--- config.mk ---
export PLATFORM = ihp-sg13g2
export DESIGN_NAME = itwd_mul10
export DESIGN_NICKNAME = d
export VERILOG_FILES = /design/src/rtl/itwd_mul10.sv
export SDC_FILE = /design/constraint.sdc
export NUM_CORES = 2
export LEC_CHECK = 0
export BUFFER_PORTS_ARGS = -buffer_cell sg13g2_buf_2
export CAP_MARGIN = 20
export CORE_AREA = 22 22 512 515
export CTS_CLUSTER_SIZE = 5
export DETAILED_ROUTE_END_ITERATION = 8
export DIE_AREA = 0 0 534 537
export GPL_TIMING_DRIVEN = 0
export SLEW_MARGIN = 20
export SYNTH_ARGS = -nofsm -noshare
export SYNTH_HDL_FRONTEND = slang
export SYNTH_SLANG_ARGS = --single-unit
--- constraint.sdc ---
create_clock -name clk -period 1.55 [get_ports clk]
set_input_delay 0.2325 -clock clk [delete_from_list [all_inputs] [get_ports clk]]
set_output_delay 0.2325 -clock clk [all_outputs]
set_load 0.02 [all_outputs]
--- src/rtl/itwd_mul10.sv ---
// ============================================================================
// Module   : itwd_mul10
// Brief    : IFFT stage-10 twiddle. Multiplies diff path by {1, +j} per beat.
// Options  : ITWD_SAT_EN enables saturating negation and sticky o_ovf.
// Revision : 1.0 - initial release
// ============================================================================
`default_nettype none

module itwd_mul10 #(
  parameter int WIDTH     = 12,
  parameter int LANES     = 16,
  parameter int BLK_BEATS = 8
) (
  input  logic                     clk,
  input  logic                     rst,
  input  logic                     i_valid,
  input  logic                     i_sof,
  input  logic [WIDTH*LANES-1:0]   i_sum_re,
  input  logic [WIDTH*LANES-1:0]   i_sum_im,
  input  logic [WIDTH*LANES-1:0]   i_diff_re,
  input  logic [WIDTH*LANES-1:0]   i_diff_im,
  output logic                     o_valid,
  output logic                     o_sof,
  output logic [WIDTH*LANES-1:0]   o_sum_re,
  output logic [WIDTH*LANES-1:0]   o_sum_im,
  output logic [WIDTH*LANES-1:0]   o_diff_re,
  output logic [WIDTH*LANES-1:0]   o_diff_im,
  output logic                     o_ovf
);

  localparam int c_blk_len = 2 * BLK_BEATS;
  localparam int c_cnt_w   = $clog2(c_blk_len);

  logic [c_cnt_w-1:0]       r_cnt;
  logic [c_cnt_w-1:0]       w_cnt_cur;
  logic [c_cnt_w-1:0]       w_cnt_nxt;
  logic                     w_seg;
  logic [WIDTH*LANES-1:0]   w_diff_re_nxt;
  logic [WIDTH*LANES-1:0]   w_diff_im_nxt;

  // A valid sof restarts the block at this very beat.
  assign w_cnt_cur = (i_valid && i_sof) ? '0 : r_cnt;
  assign w_seg     = (w_cnt_cur >= c_cnt_w'(BLK_BEATS));
  assign w_cnt_nxt = (w_cnt_cur == c_cnt_w'(c_blk_len - 1)) ? '0 : (w_cnt_cur + c_cnt_w'(1));

`ifdef ITWD_SAT_EN
  logic [LANES-1:0] w_lane_ovf;
`endif

  for (genvar j = 0; j < LANES; j++) begin : g_lane
    logic signed [WIDTH-1:0] w_re;
    logic signed [WIDTH-1:0] w_im;
    logic signed [WIDTH-1:0] w_neg_im;

    assign w_re = i_diff_re[j*WIDTH +: WIDTH];
    assign w_im = i_diff_im[j*WIDTH +: WIDTH];

`ifdef ITWD_SAT_EN
    logic [WIDTH:0] w_neg_full;
    assign w_neg_full    = -{w_im[WIDTH-1], w_im};
    // Only -(-2^(W-1)) lands on +2^(W-1), i.e. top two bits 01.
    assign w_lane_ovf[j] = (w_neg_full[WIDTH:WIDTH-1] == 2'b01);
    assign w_neg_im      = w_lane_ovf[j] ? {1'b0, {(WIDTH-1){1'b1}}} : w_neg_full[WIDTH-1:0];
`else
    assign w_neg_im = -w_im;
`endif

    assign w_diff_re_nxt[j*WIDTH +: WIDTH] = w_seg ? w_neg_im : w_re;
    assign w_diff_im_nxt[j*WIDTH +: WIDTH] = w_seg ? w_re     : w_im;
  end

  always_ff @(posedge clk) begin
    if (rst) begin
      r_cnt     <= '0;
      o_valid   <= 1'b0;
      o_sof     <= 1'b0;
      o_sum_re  <= '0;
      o_sum_im  <= '0;
      o_diff_re <= '0;
      o_diff_im <= '0;
    end else begin
      o_valid <= i_valid;
      o_sof   <= i_valid & i_sof;
      if (i_valid) begin
        r_cnt     <= w_cnt_nxt;
        o_sum_re  <= i_sum_re;
        o_sum_im  <= i_sum_im;
        o_diff_re <= w_diff_re_nxt;
        o_diff_im <= w_diff_im_nxt;
      end
    end
  end

`ifdef ITWD_SAT_EN
  always_ff @(posedge clk) begin
    if (rst) begin
      o_ovf <= 1'b0;
    end else if (i_valid && w_seg && (|w_lane_ovf)) begin
      o_ovf <= 1'b1;
    end
  end
`else
  assign o_ovf = 1'b0;
`endif

endmodule

`default_nettype wire
==> impl_metrics.py <==
metrics = {
    "timing": {
        "skew_ps": 11.2,
        "clock.fmax_ghz": 0.588,
        "rsz0062_at_grt": "false",
        "finalCritPeriodShare": 1.10,
        "setup_viol": 21,
        "hold_violations": 0,
        "finalMaxSlewViolations": 0,
        "tightest_slew_ps": 653,
        "fin_ws_ps": -151,
        "drv_fanout": 1,
        "holdWs_ps": 106,
        "period_needed_ps": 1700,
        "slew_headroom": 0.739,
    },
    "critical_path": {
        "required_ps": 1840,
        "end_kind": "flip-flop",
        "path_max_fanout": 8,
        "crit_type": "input port to flip-flop",
        "crit_path_start_kind": "input port",
        "cp.arrival_ps": 1990,
    },
    "route": {
        "avgViaCountPerCell": 6.43,
        "postRouteAntennaNets": 0,
        "routed_wl_mm": 411,
        "drt_first_pass_iters": 5,
        "wl_per_cell_um": 50.1,
        "drt_iter0_markers": 5739,
        "drc": 0,
        "via_count": 52800,
    },
    "synth": {
        "synth_top_area_share": 0.504,
        "synth_top_area_cell": "dfrbpq_1",
        "yosys-top-cells-count": "nand2_1, dfrbpq_1, a21oi_1, o21ai_1, nand3_1",
        "avgSynthCellArea_sq_um": 16.1,
        "yosysMostFrequentCell": "nand2_1",
        "yosysSeqAreaShare": 0.504,
        "yosys-top-cells-area": "dfrbpq_1, nand2_1, a21oi_1",
        "syn_area_sq_um": 75200,
        "yosys_warnings": 1,
        "post_synth_num_cell_types": 36,
        "synth.area.mux_share": 0.000241,
        "netlist_instances": 4682,
        "ys.flop_type": "dfrbpq_1",
        "yosys_register_bits": 774,
        "synth_compound_area_frac": 0.143,
        "synth-xor-area-share": 0.0154,
        "synth-simple-area-share": 0.248,
        "synth_comb_area_leader": "simple AND/OR/NAND/NOR gates",
    },
    "global_routing": {
        "grt_max_degree": 17,
        "first_global_vias": 50000,
        "grt_util_all_layers": 0.178,
        "grt_first_pass_wirelength_mm": 532,
        "overflow": 0,
        "grt_antenna_before_repair": 10,
    },
    "finish": {
        "utilization": 0.493,
        "fin_area_sq_um": 119000,
        "fillers": 13400,
        "syn_to_final_growth_pct": 57.5,
        "drive_gt1_frac": 0.258,
        "nets": 8987,
    },
    "floorplanning": {
        "start_util": 0.313,
        "coreArea_sq_um": 241000,
        "chipHeight_um": 537,
        "nWellTaps": 0,
        "die_area_sq_um": 287000,
        "placementRows": 130,
        "ios": 1543,
        "die_w_um": 534,
    },
    "min_path": {
        "hold_path.class": "input port to flip-flop",
    },
    "place": {
        "numPortBuffers": 1416,
        "dp_hpwl_mm": 336,
        "finalWeightedCongestion": 0.747,
        "place_area_sq_um": 96600,
    },
    "run": {
        "drv_cap": 0,
    },
    "run_status": {
        "violations": "max-fanout violations, negative setup slack",
        "outcome": "finished with violations",
    },
    "power": {
        "power.density_nw_per_um2": 548,
        "ir_worst_vdd_uv": 20300,
        "leakage_uw": 8.68,
    },
    "clocking": {
        "clkLatencyLatePin_ps": 430,
        "clk_pin_slew_worst_paths_ps": 20,
        "tritoncts": "done",
        "cts_root_buffer": "buf_16",
        "cts_max_level": 5,
        "numCtsBuffers": 204,
        "cts_sinks": 774,
        "clock_path_buffers": 4,
    },
}
-- worst max-delay path: stages --
cell and delay (ps):
dlygate4sd3_1 400, buf_4 110, nor4_1 310, buf_2 240
nand2_1 80, xnor2_1 90, dlygate4sd3_1 380, a221oi_1 150
-- what timing repair did --
item / 4_1_cts / 5_1_grt
setup buffers: 0 / 3
setup endpoints to repair: 605 / 276
pin swaps: 1 / 2
resized for setup: 88 / 39
hold endpoints to repair: 695 / 1
hold buffers: 733 / 1
-- per-stage QoR --
stage	power [uW]	worst slack (ps)	TNS (ps)	std cells
after floorplan	31700	350	0	5455
after CTS	64300	0.304	0	8215
final	64900	-151	-845	8220
after global placement	34900	-265	-6190	6871
after detailed placement	35300	-1140	-537280	7272
after global routing	66100	0.542	0	8219
-- state kept, by name (all words and copies together), names as in the netlist --
signal,count
o_diff_im,192
o_diff_re,192
o_sof,1
o_sum_im,192
o_sum_re,192
o_valid,1
r_cnt,4
-- final timing paths --
kind / startpoint / endpoint / slack (ps) / depth (start not counted)
worst min register to register: o_diff_re[1] / o_diff_re[1] / 300 / 2
worst min-delay path: i_diff_re[169] / o_diff_re[169] / 110 / 4
worst max-delay path: i_diff_im[14] / o_diff_re[18] / -150 / 8
worst max register to register: r_cnt[3] / o_diff_re[73] / -30 / 9
-- cell usage in the layout, fill, tap and decap left out, types with 16 or more instances in the layout --
| master | Yosys | routed |
|---|---|---|
| buf_2 | 207 | 1670 |
| nand2_1 | 866 | 866 |
| dfrbpq_1 | 774 | 774 |
| tiehi | 1 | 774 |
| dlygate4sd3_1 | 0 | 734 |
| a21oi_1 | 570 | 569 |
| buf_1 | 199 | 521 |
| o21ai_1 | 437 | 437 |
| nand3_1 | 366 | 366 |
| nor2_1 | 223 | 223 |
| buf_16 | 13 | 222 |
| and3_1 | 209 | 209 |
| nor3_1 | 194 | 194 |
| buf_4 | 95 | 122 |
| xnor2_1 | 76 | 76 |
| a221oi_1 | 74 | 74 |
| buf_8 | 54 | 62 |
| or2_1 | 52 | 52 |
| inv_1 | 32 | 33 |
| and2_1 | 31 | 31 |
| nor4_2 | 28 | 29 |
| a22oi_1 | 29 | 29 |
| nor4_1 | 28 | 27 |
| or4_1 | 22 | 22 |
| nand3b_1 | 20 | 20 |
| or3_1 | 19 | 19 |
| and4_1 | 18 | 18 |
| a21o_1 | 16 | 16 |
-- routing by layer --
layer   wire (um)  global-route usage
Metal5       4510             0.00331
Metal4      39600              0.0332
Metal3     190000               0.299
Metal2     177000               0.385
-- power breakdown --
group	internal, uW	switching (uW)
Clock	19600	8560
Combinational	3230	4670
Sequential	28400	502
-- final cells by class --
class | count | area, sq um | area share
inverters | 34 | 189 | 0.00159
diodes | 1 | 5.44 | 0.0000459
flip-flops and latches | 774 | 37900 | 0.320
tie cells | 775 | 5620 | 0.0475
clock buffers | 209 | 9480 | 0.0800
repair buffers | 2554 | 28100 | 0.237
multi-input cells | 3304 | 30600 | 0.258
plain buffers | 568 | 6650 | 0.0561
clock inverters | 1 | 5.44 | 0.0000459
-- cell families (layout without fill, tap and decap cells) --
| kind of cell | Yosys count | in the layout |
|---|---|---|
| AO/OA/AOI/OAI | 1126 | 1126 |
| XOR/XNOR | 80 | 80 |
| buffers and inverters | 602 | 3366 |
| flip-flops | 774 | 774 |
| multiplexers | 1 | 1 |
| other | 2 | 776 |
| AND/OR/NAND/NOR | 2097 | 2097 |
Note: power is estimated with default switching activity, not from simulation.
